File: src/rtl/seg7_pkg.sv
// Shared types and segment constants for the multiplexed 7-segment display blocks.
// Segment bit order is {dp,g,f,e,d,c,b,a}, active low.
package seg7_pkg;

  typedef logic [7:0] seg_t;

  localparam seg_t SEG_BLANK = 8'hFF;

  // Index is the hex digit value; entries are {g,f,e,d,c,b,a}, active low.
  localparam logic [6:0] HEX_PAT [16] = '{
    7'h40, 7'h79, 7'h24, 7'h30, 7'h19, 7'h12, 7'h02, 7'h78,
    7'h00, 7'h10, 7'h08, 7'h03, 7'h46, 7'h21, 7'h06, 7'h0E
  };

endpackage

File: src/rtl/seg7_hex_dec.sv
// Combinational 4-bit to 7-segment active-low decoder (full hex, b and d lower case).
// The output is {g,f,e,d,c,b,a}.
module seg7_hex_dec
  import seg7_pkg::*;
(
  input  logic [3:0] hex,
  output logic [6:0] seg
);

  always_comb begin
    seg = HEX_PAT[hex];
  end

endmodule

File: src/rtl/seg7_scan.sv
// Multiplexed common-anode 7-segment driver.
// Provides frame-coherent input latching, leading-zero blanking, per-digit blink and anode dead time.
module seg7_scan
  import seg7_pkg::*;
#(
  parameter int FREQ         = 50_000_000,
  parameter int SCAN_HZ      = 1000,
  parameter int NDIG         = 4,
  parameter int DEAD_CYC     = 2,
  parameter int BLINK_FRAMES = 128
) (
  input  logic              clk,
  input  logic              n_rst,
  input  logic [4*NDIG-1:0] digits,
  input  logic [NDIG-1:0]   dp_in,
  input  logic              blank_lz,
  input  logic [NDIG-1:0]   blink,
  output logic [7:0]        seg,
  output logic [NDIG-1:0]   an,
  output logic              frame
);

  localparam int DIV = FREQ / SCAN_HZ;
  localparam int CW  = (DIV > 1) ? $clog2(DIV) : 1;
  localparam int IW  = $clog2(NDIG);
  localparam int DW  = (DEAD_CYC > 0) ? $clog2(DEAD_CYC + 1) : 1;
  localparam int BW  = (BLINK_FRAMES > 1) ? $clog2(BLINK_FRAMES) : 1;

  logic [CW-1:0]     cnt;
  logic [IW-1:0]     idx;
  logic [DW-1:0]     dead;
  logic [BW-1:0]     bcnt;
  logic              phase;
  logic [4*NDIG-1:0] sh_digits;
  logic [NDIG-1:0]   sh_dp;
  logic              sh_blz;
  logic [NDIG-1:0]   sh_blink;

  logic              tick;
  logic              frame_edge;
  logic [IW-1:0]     next_idx;
  logic [4*NDIG-1:0] eff_digits;
  logic [NDIG-1:0]   eff_dp;
  logic              eff_blz;
  logic [NDIG-1:0]   eff_blink;
  logic [NDIG-1:0]   lz;
  logic              all_zero;
  logic [3:0]        cur_hex;
  logic              cur_dp;
  logic              cur_blink;
  logic              cur_lz;
  logic [6:0]        dec_out;
  seg_t              seg_next;

  function automatic logic [NDIG-1:0] an_for(input logic [IW-1:0] i);
    an_for    = '1;
    an_for[i] = 1'b0;
  endfunction

  always_comb begin
    tick       = (cnt == CW'(DIV - 1));
    frame_edge = tick && (idx == IW'(NDIG - 1));
    next_idx   = (idx == IW'(NDIG - 1)) ? '0 : idx + 1'b1;
  end

  // The frame-start slot is decoded from the values being latched on that same edge.
  always_comb begin
    eff_digits = frame_edge ? digits   : sh_digits;
    eff_dp     = frame_edge ? dp_in    : sh_dp;
    eff_blz    = frame_edge ? blank_lz : sh_blz;
    eff_blink  = frame_edge ? blink    : sh_blink;
  end

  // Walk from the most significant digit down; digit 0 is never blanked.
  always_comb begin
    lz       = '0;
    all_zero = 1'b1;
    for (int unsigned i = 0; i < NDIG; i++) begin
      all_zero = all_zero && (eff_digits[4*(NDIG-1-i) +: 4] == 4'd0);
      if (NDIG - 1 - i != 0) lz[NDIG-1-i] = eff_blz && all_zero;
    end
  end

  always_comb begin
    cur_hex   = '0;
    cur_dp    = 1'b0;
    cur_blink = 1'b0;
    cur_lz    = 1'b0;
    for (int unsigned i = 0; i < NDIG; i++) begin
      if (IW'(i) == next_idx) begin
        cur_hex   = eff_digits[4*i +: 4];
        cur_dp    = eff_dp[i];
        cur_blink = eff_blink[i];
        cur_lz    = lz[i];
      end
    end
  end

  seg7_hex_dec u_dec (
    .hex (cur_hex),
    .seg (dec_out)
  );

  always_comb begin
    if (cur_blink && phase)  seg_next = SEG_BLANK;
    else if (cur_lz)         seg_next = SEG_BLANK;
    else                     seg_next = {~cur_dp, dec_out};
  end

  always_ff @(posedge clk) begin
    if (!n_rst) begin
      cnt       <= '0;
      idx       <= IW'(NDIG - 1);
      dead      <= '0;
      bcnt      <= '0;
      phase     <= 1'b0;
      sh_digits <= '0;
      sh_dp     <= '0;
      sh_blz    <= 1'b0;
      sh_blink  <= '0;
      seg       <= SEG_BLANK;
      an        <= '1;
      frame     <= 1'b0;
    end else begin
      frame <= frame_edge;
      cnt   <= tick ? '0 : cnt + 1'b1;
      if (tick) begin
        idx  <= next_idx;
        seg  <= seg_next;
        dead <= DW'(DEAD_CYC);
        an   <= (DEAD_CYC == 0) ? an_for(next_idx) : '1;
        if (frame_edge) begin
          sh_digits <= digits;
          sh_dp     <= dp_in;
          sh_blz    <= blank_lz;
          sh_blink  <= blink;
          if (bcnt == BW'(BLINK_FRAMES - 1)) begin
            bcnt  <= '0;
            phase <= ~phase;
          end else begin
            bcnt <= bcnt + 1'b1;
          end
        end
      end else if (dead != '0) begin
        dead <= dead - 1'b1;
        if (dead == DW'(1)) an <= an_for(idx);
      end
    end
  end

endmodule
File: config.mk
export PLATFORM = ihp-sg13g2
export DESIGN_NAME = seg7_scan
export DESIGN_NICKNAME = d
export VERILOG_FILES = /design/src/rtl/seg7_pkg.sv /design/src/rtl/seg7_hex_dec.sv /design/src/rtl/seg7_scan.sv
export SDC_FILE = /design/constraint.sdc
export NUM_CORES = 1
export LEC_CHECK = 0
export BUFFER_PORTS_ARGS = -buffer_cell sg13g2_buf_1
export CORE_MARGIN = 25
export CORE_UTILIZATION = 35
export DETAILED_ROUTE_END_ITERATION = 10
export PLACE_DENSITY_LB_ADDON = 0.3
export SLEW_MARGIN = 0
export SYNTH_ARGS = -nofsm -noshare
export SYNTH_HDL_FRONTEND = slang
export SYNTH_SLANG_ARGS = --single-unit
File: constraint.sdc
create_clock -name clk -period 3.9 [get_ports clk]
set_input_delay 0.39 -clock clk [delete_from_list [all_inputs] [get_ports clk]]
set_output_delay 0.39 -clock clk [all_outputs]
set_load 0.01 [all_outputs]
File: ihp-sg13g2_excerpts/config.mk
# Excerpt of ihp-sg13g2/config.mk
# A value set with ?= is a default, which the design's own settings replace.
export DONT_USE_CELLS += \
sg13g2_lgcp_1 \
sg13g2_sighold \
sg13g2_slgcp_1 \
sg13g2_dfrbp_2
export IO_PLACER_V ?= Metal2
export IO_PLACER_H ?= Metal3
export MIN_ROUTING_LAYER    ?= Metal2
export MAX_ROUTING_LAYER    ?= Metal5
File: ihp-sg13g2_excerpts/tech.lef
# Excerpt of ihp-sg13g2/lef/sg13g2_tech.lef
LAYER Metal2
  TYPE ROUTING ;
  DIRECTION VERTICAL ;
  PITCH 0.48 ;
  WIDTH 0.20 ;
END Metal2
LAYER Metal3
  TYPE ROUTING ;
  DIRECTION HORIZONTAL ;
  PITCH 0.42 ;
  WIDTH 0.20 ;
END Metal3
LAYER Metal4
  TYPE ROUTING ;
  DIRECTION VERTICAL ;
  PITCH 0.48 ;
  WIDTH 0.20 ;
END Metal4
LAYER Metal5
  TYPE ROUTING ;
  DIRECTION HORIZONTAL ;
  PITCH 0.42 ;
  WIDTH 0.20 ;
END Metal5
# Excerpt of ihp-sg13g2/lef/sg13g2_stdcell.lef
SITE CoreSite
  CLASS CORE ;
  SIZE 0.48 BY 3.78 ;
END CoreSite
File: ihp-sg13g2_excerpts/setRC.tcl
# Excerpt of ihp-sg13g2/setRC.tcl
# kohm/um and pF/um, for estimates until the routed wires are extracted.
set_layer_rc -layer Metal2 -resistance 2.53519E-03 -capacitance 1.69121E-04
set_layer_rc -layer Metal3 -resistance 1.54329E-03 -capacitance 1.82832E-04
set_layer_rc -layer Metal4 -resistance 6.31424E-04 -capacitance 1.66454E-04
set_layer_rc -layer Metal5 -resistance 6.84051E-04 -capacitance 8.57431E-05
set_wire_rc -signal -resistance 2.07259E-03 -capacitance 1.73072E-04
set_wire_rc -clock -resistance 2.48603E-03 -capacitance 1.44812E-04
File: ihp-sg13g2_excerpts/cells.lib
/* Excerpt of the cell library that the flow read, with its values unchanged. Cells: for some kinds
   of gate, the type with the most instances after synthesis (run 1). Some cells of the worst setup
   path after synthesis (run 1) are included. Delay tables are given for some arcs of that path.
   Everything else is left out. */
/* ihp-sg13g2/lib/sg13g2_stdcell_typ_1p20V_25C.lib */
library (sg13g2_stdcell_typ_1p20V_25C) {
  delay_model : table_lookup;
  capacitive_load_unit (1,pf);
  leakage_power_unit : "1pW";
  time_unit : "1ns";
  voltage_unit : "1V";
  nom_temperature : 25;
  nom_voltage : 1.2;
  operating_conditions (sg13g2_stdcell_typ_1p20V_25C) {
    process : 1;
    temperature : 25;
    voltage : 1.2;
  }
  lu_table_template (TIMING_DELAY_7x7ds1) {
    variable_1 : input_net_transition;
    variable_2 : total_output_net_capacitance;
  }
  cell (sg13g2_and2_1) {
    area : 9.072;
    cell_leakage_power : 137.61;
    pin (X) {
      direction : "output";
      function : "(A*B)";
    }
    pin (A) {
      direction : "input";
      capacitance : 0.00254256;
    }
    pin (B) {
      direction : "input";
      capacitance : 0.00253612;
    }
  }
  cell (sg13g2_dfrbpq_1) {
    area : 48.9888;
    cell_leakage_power : 510.516;
    pin (Q) {
      direction : "output";
      function : "IQ";
      timing () {
        related_pin : "CLK";
        timing_sense : non_unate;
        timing_type : rising_edge;
        cell_rise (TIMING_DELAY_7x7ds1) {
          index_1 ("0.0186, 0.0966, 0.174, 0.3294, 0.6408, 1.263, 2.5074");
          index_2 ("0.001, 0.0234, 0.039, 0.0648, 0.108, 0.18, 0.3");
          values ( \
            "0.156312, 0.221556, 0.264872, 0.336742, 0.456284, 0.655461, 0.98727", \
            "0.193883, 0.259702, 0.303134, 0.374646, 0.494267, 0.693571, 1.02603", \
            "0.219552, 0.28525, 0.328671, 0.400172, 0.519756, 0.718981, 1.05283", \
            "0.258003, 0.323679, 0.367198, 0.438686, 0.558207, 0.75734, 1.0894", \
            "0.313349, 0.378983, 0.422406, 0.494019, 0.613563, 0.812697, 1.14462", \
            "0.389671, 0.455303, 0.498808, 0.570266, 0.689911, 0.889149, 1.22102", \
            "0.492522, 0.55849, 0.601935, 0.673454, 0.793027, 0.992345, 1.32417" \
          );
        }
      }
    }
    pin (CLK) {
      direction : "input";
      capacitance : 0.00276968;
    }
    pin (D) {
      direction : "input";
      capacitance : 0.00141962;
    }
    pin (RESET_B) {
      direction : "input";
      capacitance : 0.00508666;
    }
    ff (IQ,IQN) {
      clear : "RESET_B'";
      clocked_on : "CLK";
      next_state : "D";
    }
  }
  cell (sg13g2_mux2_1) {
    area : 18.144;
    cell_leakage_power : 246.339;
    pin (X) {
      direction : "output";
      function : "(!S*A0)+(S*A1)";
    }
    pin (A0) {
      direction : "input";
      capacitance : 0.00278055;
    }
    pin (A1) {
      direction : "input";
      capacitance : 0.00288461;
    }
    pin (S) {
      direction : "input";
      capacitance : 0.00505031;
    }
  }
  cell (sg13g2_mux4_1) {
    area : 38.1024;
    pin (X) {
      direction : "output";
      function : "(A0*(!S0*!S1))+(A1*(S0*!S1))+(A2*(!S0*S1))+(A3*(S0*S1))";
      timing () {
        related_pin : "A3";
        timing_sense : positive_unate;
        timing_type : combinational;
        cell_fall (TIMING_DELAY_7x7ds1) {
          index_1 ("0.0186, 0.0966, 0.174, 0.3294, 0.6408, 1.263, 2.5074");
          index_2 ("0.001, 0.0234, 0.039, 0.0648, 0.108, 0.18, 0.3");
          values ( \
            "0.171646, 0.252591, 0.292632, 0.35304, 0.450289, 0.609899, 0.875172", \
            "0.202228, 0.283032, 0.323331, 0.383775, 0.480932, 0.640871, 0.905893", \
            "0.227146, 0.308496, 0.348614, 0.409296, 0.506531, 0.666243, 0.931639", \
            "0.267934, 0.351823, 0.392339, 0.453465, 0.551104, 0.710953, 0.976282", \
            "0.329568, 0.418673, 0.460433, 0.522594, 0.620875, 0.781179, 1.04643", \
            "0.412592, 0.512076, 0.556659, 0.621203, 0.719968, 0.880527, 1.14614", \
            "0.519973, 0.63789, 0.687234, 0.755539, 0.857572, 1.0203, 1.2863" \
          );
        }
      }
    }
    pin (A0) {
      direction : "input";
      capacitance : 0.0027824;
    }
    pin (A1) {
      direction : "input";
      capacitance : 0.00275974;
    }
    pin (A2) {
      direction : "input";
      capacitance : 0.00278105;
    }
    pin (A3) {
      direction : "input";
      capacitance : 0.00284281;
    }
    pin (S0) {
      direction : "input";
      capacitance : 0.00824878;
    }
    pin (S1) {
      direction : "input";
      capacitance : 0.00501805;
    }
  }
  cell (sg13g2_nand3_1) {
    area : 9.072;
    pin (Y) {
      direction : "output";
      function : "!(A*B*C)";
      timing () {
        related_pin : "A";
        timing_sense : negative_unate;
        timing_type : combinational;
        cell_fall (TIMING_DELAY_7x7ds1) {
          index_1 ("0.0186, 0.0966, 0.174, 0.3294, 0.6408, 1.263, 2.5074");
          index_2 ("0.001, 0.0234, 0.039, 0.0648, 0.108, 0.18, 0.3");
          values ( \
            "0.0439296, 0.180243, 0.273306, 0.426913, 0.684112, 1.11264, 1.82685", \
            "0.0694206, 0.217081, 0.310674, 0.464647, 0.722055, 1.15111, 1.86538", \
            "0.0856332, 0.252329, 0.347774, 0.502035, 0.759518, 1.18809, 1.90242", \
            "0.108146, 0.311207, 0.416124, 0.575859, 0.834069, 1.2623, 1.97746", \
            "0.140848, 0.401689, 0.527262, 0.708536, 0.98259, 1.41476, 2.12781", \
            "0.187646, 0.531913, 0.692326, 0.915855, 1.23504, 1.70455, 2.43509", \
            "0.254861, 0.712685, 0.926169, 1.21319, 1.61689, 2.17871, 2.99382" \
          );
        }
      }
    }
    pin (A) {
      direction : "input";
      capacitance : 0.00287977;
    }
    pin (B) {
      direction : "input";
      capacitance : 0.00300949;
    }
    pin (C) {
      direction : "input";
      capacitance : 0.00297917;
    }
  }
  cell (sg13g2_nor2_1) {
    area : 7.2576;
    cell_leakage_power : 82.9235;
    pin (Y) {
      direction : "output";
      function : "!(A+B)";
    }
    pin (A) {
      direction : "input";
      capacitance : 0.00304068;
    }
    pin (B) {
      direction : "input";
      capacitance : 0.00291906;
    }
  }
}
; Word-level counts from Yosys, hierarchy flattened
; Memories as Yosys holds them, arrays and structs flattened.
; Index checks and enable logic that the tools add are counted.
[classes]
addsub = 4
n_lt_le_gt_ge = 3
n_eq_ne = 7
n_mux = 29
bitwise_logic = 5
reduce_logical = 18
[ops]
columns = op, count
row1 = two-way mux 4 bit, 6
row2 = two-way mux 7 bit, 3
row3 = adder 16 x 1 -> 16 bit (second input constant), 1
row4 = equality test 16 bit (second input constant), 1
row5 = two-way mux 16 bit, 1
row6 = two-way mux 8 bit, 2
row7 = two-way mux 1 bit, 13
row8 = zero test 4 bit, 3
row9 = logical AND 1 bit, 8
row10 = adder 7 x 1 -> 7 bit (second input constant), 1
row11 = equality test 7 bit (second input constant), 1
row12 = two-way mux 2 bit, 3
row13 = >= comparator 5 bit (second input constant), 1
row14 = inverter 4 -> 5 bit, 1
row15 = equality test 2 bit (first input constant), 2
row16 = inverter 4 bit, 1
row17 = AND reduction 2 bit, 2
row18 = nonzero test 2 bit, 2
row19 = < comparator 2 x 3 -> 1 bit (second input constant), 1
row20 = inverter 1 bit, 3
row21 = AND reduction 3 bit, 1
row22 = adder 2 x 1 -> 2 bit (second input constant), 1
row23 = demux 1 bit (select 2 bit), 1
row24 = equality test 1 x 2 -> 1 bit (first input constant), 1
row25 = 6 further kinds, 6
[totals]
register_bits = 66
mem_bits_ro = 112
in_bits = 27
elab_cells = 80
n_memories = 1
[mem_list]
columns = name, words, width, rd, rd_clocked_by_memory_dff, write_ports, line_no
row1 = (name not given), 16, 7, 1, 0, 0, seg7_hex_dec.sv:11  ; seg = HEX_PAT[hex];

; Longest topological paths before layout
; Gate-level depths: netlist (run 1).
[logic_depth]
depth_word = 13
depth_mapped = 11
depth_no_buf = 7

; Cells and area by module
; A second synthesis (run 1) with hierarchy kept.
[hier_totals]
cells_unflattened = 333
hier_area_um2 = 6108.7
[modules_own_cells]
columns = mod, instances, cells_per_inst, area_per_inst_um2, seq_area_each_um2
row1 = seg7_scan, 1, 295, 5740.4, 3135.3
row2 = seg7_hex_dec, 1, 38, 368.2, 0.0

; Worst setup path before layout (run 1)
; OpenSTA, ideal clock, no wires.
[synth_path]
path_kind = register to register
from = register cnt[0]
to = register seg[7]
setup_time_ns = 0.123
t_arrival_ns = 1.335
setup_slack_ns = 2.442
stages_incl_launch_ff = 8
n_path_buf = 1
synth_period_minus_slack_ns = 1.458
path_cell_list = dfrbpq_1 > and4_1 > nand3_1 > nor3_2 > buf_2 > mux2_1 > mux4_1 > a21oi_1
[synth_between]
elab_chain_cells = 12
elab_cells_between_ends = 29
cone_classes = 1 x eq/ne / 17 x mux / 1 x bitwise / 10 x reduce/logical
[synth_lines]
columns = element, line_no
row1 = from (decl), seg7_scan.sv:29  ; logic [CW-1:0] cnt;
row2 = from (signal assigned), seg7_scan.sv:126  ; cnt <= tick ? '0 : cnt + 1'b1;
row3 = equality test 16 bit (*), seg7_scan.sv:61  ; tick = (cnt == CW'(DIV - 1));
row4 = logical AND 1 bit, seg7_scan.sv:62  ; frame_edge = tick && (idx == IW'(NDIG - 1));
row5 = two-way mux 16 bit, -
row6 = zero test 4 bit, seg7_scan.sv:79  ; all_zero = all_zero && (eff_digits[4*(NDIG-1-i) +: 4] == 4'd0);
row7 = logical AND 1 bit (2 in a row), seg7_scan.sv:79
row8 = logical AND 1 bit, seg7_scan.sv:80  ; if (NDIG - 1 - i != 0) lz[NDIG-1-i] = eff_blz && all_zero;
row9 = two-way mux 1 bit (3 in a row), seg7_scan.sv:90  ; if (IW'(i) == next_idx) begin
row10 = two-way mux 8 bit, seg7_scan.sv:106  ; else if (cur_lz) seg_next = SEG_BLANK;
row11 = two-way mux 8 bit, seg7_scan.sv:105  ; if (cur_blink && phase) seg_next = SEG_BLANK;
row12 = to (signal assigned), seg7_scan.sv:129  ; seg <= seg_next;
row13 = to (decl), seg7_scan.sv:18  ; output logic [7:0] seg,
; Every way passes the cells marked *; elsewhere a longest branch is shown, timed or not.
; A chain may end at the register's enable or synchronous reset.

; Final worst setup path (run 1)
[layout_path]
from = register cnt[6]
to = register sh_digits[8]
[layout_between]
elab_chain_cells = 3
[layout_lines]
columns = element, line_no
row1 = equality test 16 bit (*), seg7_scan.sv:61
row2 = logical AND 1 bit, seg7_scan.sv:62
row3 = two-way mux 16 bit, -
row4 = to (signal assigned), seg7_scan.sv:133  ; sh_digits <= digits;
row5 = to (decl), seg7_scan.sv:34  ; logic [4*NDIG-1:0] sh_digits;
; Marked as above.

; The excerpt's cells in the synthesized netlist (run 1)
[synth_cell_usage]
columns = cell, count, total_area_um2
row1 = dfrbpq_1, 65, 3184.3
row2 = nor2_1, 43, 312.1
row3 = and2_1, 35, 317.5
row4 = mux2_1, 30, 544.3
row5 = nand3_1, 19, 172.4
row6 = mux4_1, 2, 76.2
row7 = other types (21), 145, 1473.1
row8 = total, 339, 6079.9

; Slew, load and delay along the worst setup path after synthesis (run 1)
; OpenSTA, ideal clock, no wires.
[synth_path_start]
path_kind = register to register
launch_clk_at_ns = 0.0000
[synth_arcs]
columns = cell, pins, edge_in_out, input_slew_ns, output_load_pF, arc_delay_ns
row1 = dfrbpq_1, CLK to Q, rise to rise, 0.0000, 0.0169, 0.1935
row2 = and4_1, B to X, rise to rise, 0.0780, 0.0166, 0.2080
row3 = nand3_1, A to Y, rise to fall, 0.0907, 0.0219, 0.2047
row4 = nor3_2, B to Y, fall to rise, 0.2026, 0.0052, 0.1280
row5 = buf_2, A to X, rise to rise, 0.1038, 0.0441, 0.1629
row6 = mux2_1, S to X, rise to fall, 0.0996, 0.0053, 0.1854
row7 = mux4_1, A3 to X, fall to fall, 0.0415, 0.0030, 0.1878
row8 = a21oi_1, A2 to Y, fall to rise, 0.0386, 0.0014, 0.0646
[synth_capture]
t_arrival_ns = 1.3349
required_ns = 3.7771
setup_slack_ns = 2.4422

==> results.toml, run 1 <==
[grt]
grt_use_total = 0.0442
grt_pass1_wl_microns = 16600
grt_max_degree = 17
grt-ovfl-total = 0
antenna_found_initial = 0
grt_pass1_vias = 2636

[synth]
yosys.area.top_type = "dfrbpq_1"
synth_common_cells = "dfrbpq_1, nor2_1, and2_1"
synth_ff_type = "dfrbpq_1"
ys_types = 27
ys_seq_area_frac = 0.524
synthMuxAreaShare = 0.102
synthXorXnorAreaFrac = 0.0573
synth_cells = 339
yosysWarnings = 1
synthSimpleGateAreaFrac = 0.235
synth_compound_area_frac = 0.0498
yosys-top-cells-area = "dfrbpq_1, mux2_1, and2_1"
avgSynthCellArea_sq_um = 17.9
synthesis.area_sq_um = 6080
synth_comb_area_leader = "simple AND/OR/NAND/NOR gates"
synth_seq_cells = 65
yosysTopAreaCellShare = 0.524
synth.most_common_cell = "dfrbpq_1"

[floorplanning]
core-area_sq_um = 16800
die_h_microns = 182
pin_count = 40
rows = 34
die_area_sq_um = 33100
start_util = 0.361
nWellTaps = 0
die_w_microns = 182

[place]
port_buffers = 39
gp_congestion = 0.500
dp_hpwl_microns = 8220
postPlaceCellArea_sq_um = 6790

[timing]
maxSlewViolCount = 0
finalHoldViolations = 0
drv_fanout = 1
slew_headroom = 0.821
fmax_mhz = 515
holdWs_ps = 272
setup_viol = 0
tightest_slew_ps = 450
timing.setup.tns_ps = 0
min_period_ps = 1940
clock-skew-final_ps = 4.38
rsz0062_at_grt = "false"
min_period_over_period = 0.498

[power_and_ir_drop]
clockPowerShare = 0.362
p_sw_frac = 0.152
switching_power_mw = 0.217
vdd_drop_max_v = 0.00151
seqPwrFrac = 0.620
powerDensity_nw_per_um2 = 197
p_comb_frac = 0.018
internal-power_mw = 1.21
p_total_mw = 1.43
leakage_nw = 625

[clocking]
cts_sinks = 65
cts_tree = "done"
cts.repair.resized = 0
insertion_delay_ps = 330
root_buffer = "buf_4"
cts-htree-levels = 4
path_clk_slew_ps = 30
post_cts.repair.setup_buffers = 0
cts_made_buffers = 17
clockBufferDepth = 2
cts_hold_buf = 0

[setup_path]
crit-reg2reg-capture = "sh_digits[8]$_SDFFE_PN0P_"
r2r_slack_ps = 1960
worstPathArrival_ps = 2150
criticalPathCategory = "register to register"
reg2reg_depth = 7
cp-startpoint = "cnt[6]$_SDFF_PP0_"
crit_path_start_kind = "register"
crit_required_ps = 4110
path_max_fanout = 8
r2r-start = "cnt[6]$_SDFF_PP0_"
endpoint = "sh_digits[8]$_SDFFE_PN0P_"
end_kind = "register"

[run_status]
outcome = "finished, violations left"
violations = "max-fanout violations"

[detailed_routing]
ant_nets = 0
vias = 2525
drt-total-wl_microns = 10400
firstDrtPassIters = 4
drc = 0
wl_per_cell_microns = 22.1
post_drt_via_cell_ratio = 5.37
drtIter0Drc = 140

[final_layout]
multi_input_area_sq_um = 2700
synthToLayoutAreaGrowth_pct = 19.4
finalNetCount = 484
fin_area_sq_um = 7260
num_antenna_cells = 0
drive_gt1_frac = 0.0383
fill_cells = 1041
regArea_sq_um = 3180

[worst_hold_path]
min_from = "dead[0]$_SDFFE_PP0P_"
worstHoldPathType = "register to register"

[job]
cap_violations = 0
## registers in the layout (all words and copies together) (netlist names)
| name | count |
|---|---|
| an | 4 |
| bcnt | 7 |
| cnt | 16 |
| dead | 2 |
| frame | 1 |
| idx | 2 |
| phase | 1 |
| seg | 8 |
| sh_blink | 3 |
| sh_blz | 1 |
| sh_digits | 16 |
| sh_dp | 4 |
## worst min path at each step
stage                                 end  cells after the start
3_3_place_gp         dead[0]$_SDFFE_PP0P_                      1
5_1_grt        sh_digits[13]$_SDFFE_PN0P_                      3
6_report             dead[0]$_SDFFE_PP0P_                      1
2_1_floorplan        dead[0]$_SDFFE_PP0P_                      1
3_5_place_dp         dead[0]$_SDFFE_PP0P_                      1
4_1_cts              dead[0]$_SDFFE_PP0P_                      1
## layout make-up
cell class,count,share of cell area
clock buffers,17,0.0540
clock inverters,15,0.0112
inverters,5,0.00375
multi-input cells,248,0.372
flip-flops and latches,65,0.439
tie cells,65,0.0650
repair buffers,55,0.0550
## cell families (layout without fill, tap and decap cells)
kind of cell,after synthesis,after routing
other,1,65
xor gates and xnor gates,24,24
DFF,65,65
and+or+nand+nor,160,160
muxes,32,32
buffers and inverters,25,92
AOI/OAI and AO/OA,32,32
## layout by cell type (no fill, tap or decap), types with 3 or more instances in the layout
cell type,netlist,routed
inv_1,5,20
a22oi_1,5,5
xnor2_1,13,13
and3_1,6,6
xor2_1,11,11
buf_1,13,55
nor4_1,3,3
dfrbpq_1,65,65
nor3_1,8,8
buf_8,0,16
nor2_1,43,43
mux2_1,30,30
and4_1,7,7
and2_1,35,35
nor2b_1,5,5
a21oi_1,13,13
nand3_1,19,19
nand4_1,8,8
tiehi,1,65
nand2_1,20,20
o21ai_1,13,13
## stage by stage
step	setup WS (ps)	cells	utilization
floorplan	2440	403	-
global placement	2020	438	0.403
detailed placement	1980	438	0.403
CTS	1960	470	0.431
global route	1790	470	0.431
finish	1960	470	0.431
## layer usage
metal / wire length, microns / global-route usage / vias up / share of wire
Metal1: - / - / 1399 / -
Metal2: 5510 / 0.109 / 1091 / 0.53
Metal3: 4720 / 0.0715 / 35 / 0.45
Metal4: 143 / 0 / 0 / 0.014
Metal5: 0 / 0 / - / 0
## worst max-delay path: stages (launching register included)
cell and delay (ps):
dfrbpq_1 210, nor2b_1 160, nand4_1 340, nor3_2 320
buf_1 270, buf_1 250, mux2_1 210, and2_1 80
## power by group through the flow
| stage | clock network, mW | registers, mW | logic [mW] |
|---|---|---|---|
| 2_1_floorplan | 0 | 0.893 | 0.0142 |
| 3_3_place_gp | 0 | 0.894 | 0.0256 |
| 3_5_place_dp | 0 | 0.894 | 0.0252 |
| 4_1_cts | 0.530 | 0.885 | 0.0253 |
| 5_1_grt | 0.563 | 0.884 | 0.0301 |
| 6_report | 0.517 | 0.885 | 0.0259 |
(Power assumes the default switching activity.)
==> inputs of run 2 (changes only) <==
==> constraint.sdc (replaced) <==
create_clock -name clk -period 1.9 [get_ports clk]
set_input_delay 0.19 -clock clk [delete_from_list [all_inputs] [get_ports clk]]
set_output_delay 0.19 -clock clk [all_outputs]
set_load 0.01 [all_outputs]
==> results.toml, run 2 (synthesis gave the netlist of run 1 again) <==
[run_status]
outcome = "finished, violations left"
violations = "max-fanout violations"

[setup_path]
criticalPathCategory = "register to register"
end_kind = "register"
path_max_fanout = 8
crit_path_start_kind = "register"
worst_path_max_delay_cell = "nand3_1"
reg2reg_depth = 9
crit_chain = "and4_1 -> nand3_1 -> buf_1 -> o21ai_1 -> nand3_1 -> buf_1 -> nor2_1 -> a21oi_1 -> a21oi_1"
r2r_slack_ps = 160
crit_required_ps = 2100
crit_family = "simple AND/OR/NAND/NOR gates"
cpPeakStageDelay_ps = 320
r2r-start = "cnt[0]$_SDFF_PP0_"
crit-reg2reg-capture = "seg[2]$_SDFFE_PN1P_"
worst-path-buf-inv = 2
worstPathArrival_ps = 1950

[timing]
slew_headroom = 0.873
clock-skew-final_ps = 7.33
tightest_slew_ps = 320
timing.setup.tns_ps = 0
rsz0062_at_grt = "false"
drv_fanout = 1
min_period_over_period = 0.917
finalHoldViolations = 0
setup_viol = 0
min_period_ps = 1740
fmax_mhz = 574
maxSlewViolCount = 0

[grt]
grt_pass1_wl_microns = 16900
antenna_found_initial = 0
grt_pass1_vias = 2668
grt-ovfl-total = 0
grt_use_total = 0.0452
grt_max_degree = 17

[detailed_routing]
ant_nets = 0
firstDrtPassIters = 4
drc = 0
vias = 2527
post_drt_via_cell_ratio = 5.32
drt-total-wl_microns = 10400
drtIter0Drc = 97
wl_per_cell_microns = 21.9

[place]
postPlaceCellArea_sq_um = 6830
gp_congestion = 0.497
port_buffers = 39
dp_hpwl_microns = 8300

[floorplanning]
die_h_microns = 182
die_w_microns = 182
rows = 34
start_util = 0.361
pin_count = 40
die_area_sq_um = 33100
nWellTaps = 0
core-area_sq_um = 16800

[final_layout]
fill_cells = 1052
synthToLayoutAreaGrowth_pct = 20.1
biggestRegsByFlops = "cnt (16), sh_digits (16), seg (8)"
mostFrequentLayoutCells = "dfrbpq_1, tiehi, buf_1"
fin_area_sq_um = 7300
drive_gt1_frac = 0.0421
finalNetCount = 489
num_antenna_cells = 0
finish.utilization = 0.433

[clocking]
post_cts.repair.setup_buffers = 0
insertion_delay_ps = 330
cts.repair.resized = 0
cts_sinks = 65
clockBufferDepth = 2
cts-htree-levels = 4
cts_hold_buf = 0
root_buffer = "buf_4"
path_clk_slew_ps = 30
cts_made_buffers = 17
cts_tree = "done"

[worst_hold_path]
hold_depth = 3
min_from = "n_rst"
min_to = "bcnt[6]$_SDFFE_PN0P_"
worstHoldPathType = "input port to register"

[job]
cap_violations = 0

[power_and_ir_drop]
powerDensity_nw_per_um2 = 402
leakage_nw = 620
p_total_mw = 2.93
vdd_drop_max_v = 0.00454
## run 2: changes by cell type in the layout (fill, tap and decap cells not counted)
cell / before / now
buf_2: 0 / 2
buf_1: 55 / 58
## run 2: how the worst max path moves through the flow
stage	end	slack, ps	from	cells after the start
floorplan	seg[7]$_SDFFE_PN1P_	440	cnt[0]$_SDFF_PP0_	7
global placement	sh_digits[5]$_SDFFE_PN0P_	240	cnt[14]$_SDFF_PP0_	7
detailed placement	seg[2]$_SDFFE_PN1P_	190	cnt[14]$_SDFF_PP0_	9
CTS	seg[2]$_SDFFE_PN1P_	180	cnt[0]$_SDFF_PP0_	9
global route	seg[2]$_SDFFE_PN1P_	30	cnt[14]$_SDFF_PP0_	9
finish	seg[2]$_SDFFE_PN1P_	160	cnt[0]$_SDFF_PP0_	9
## run 2: metal layers
metal	track usage	vias up	wire (microns)
Metal5	0	-	0
Metal4	0	0	150
Metal3	0.0740	29	4710
Metal2	0.111	1088	5530
Metal1	-	1410	-
## run 2: tightest hold or removal path: cells and delay by family
family,cells,cell delay [ps]
AND/OR/NAND/NOR,1,60
AO/OA/AOI/OAI,1,40
buffers and inverters,1,110
## run 2: cell type report
| type | count | area (sq um) | area share |
|---|---|---|---|
| Clock buffer | 17 | 392 | 0.0537 |
| Timing Repair Buffer | 60 | 439 | 0.0602 |
| Multi-Input combinational cell | 248 | 2700 | 0.370 |
| Tie cell | 65 | 472 | 0.0646 |
| Sequential cell | 65 | 3180 | 0.436 |
| Clock inverter | 15 | 81.6 | 0.0112 |
| Inverter | 5 | 27.2 | 0.00373 |
## run 2: power breakdown
group          total, mW  switching [mW]  internal (mW)
combinational     0.0530          0.0377         0.0152
clock               1.06           0.404          0.657
sequential          1.82         0.00367           1.81
## run 2: per-stage QoR
step                worst slack, ps  hold slack, ps  instances
global route                   28.1            68.1        475
floorplan                       442             246        403
detailed placement              187             271        443
global placement                238             259        443
CTS                             176            91.4        475
finish                          157             107        475
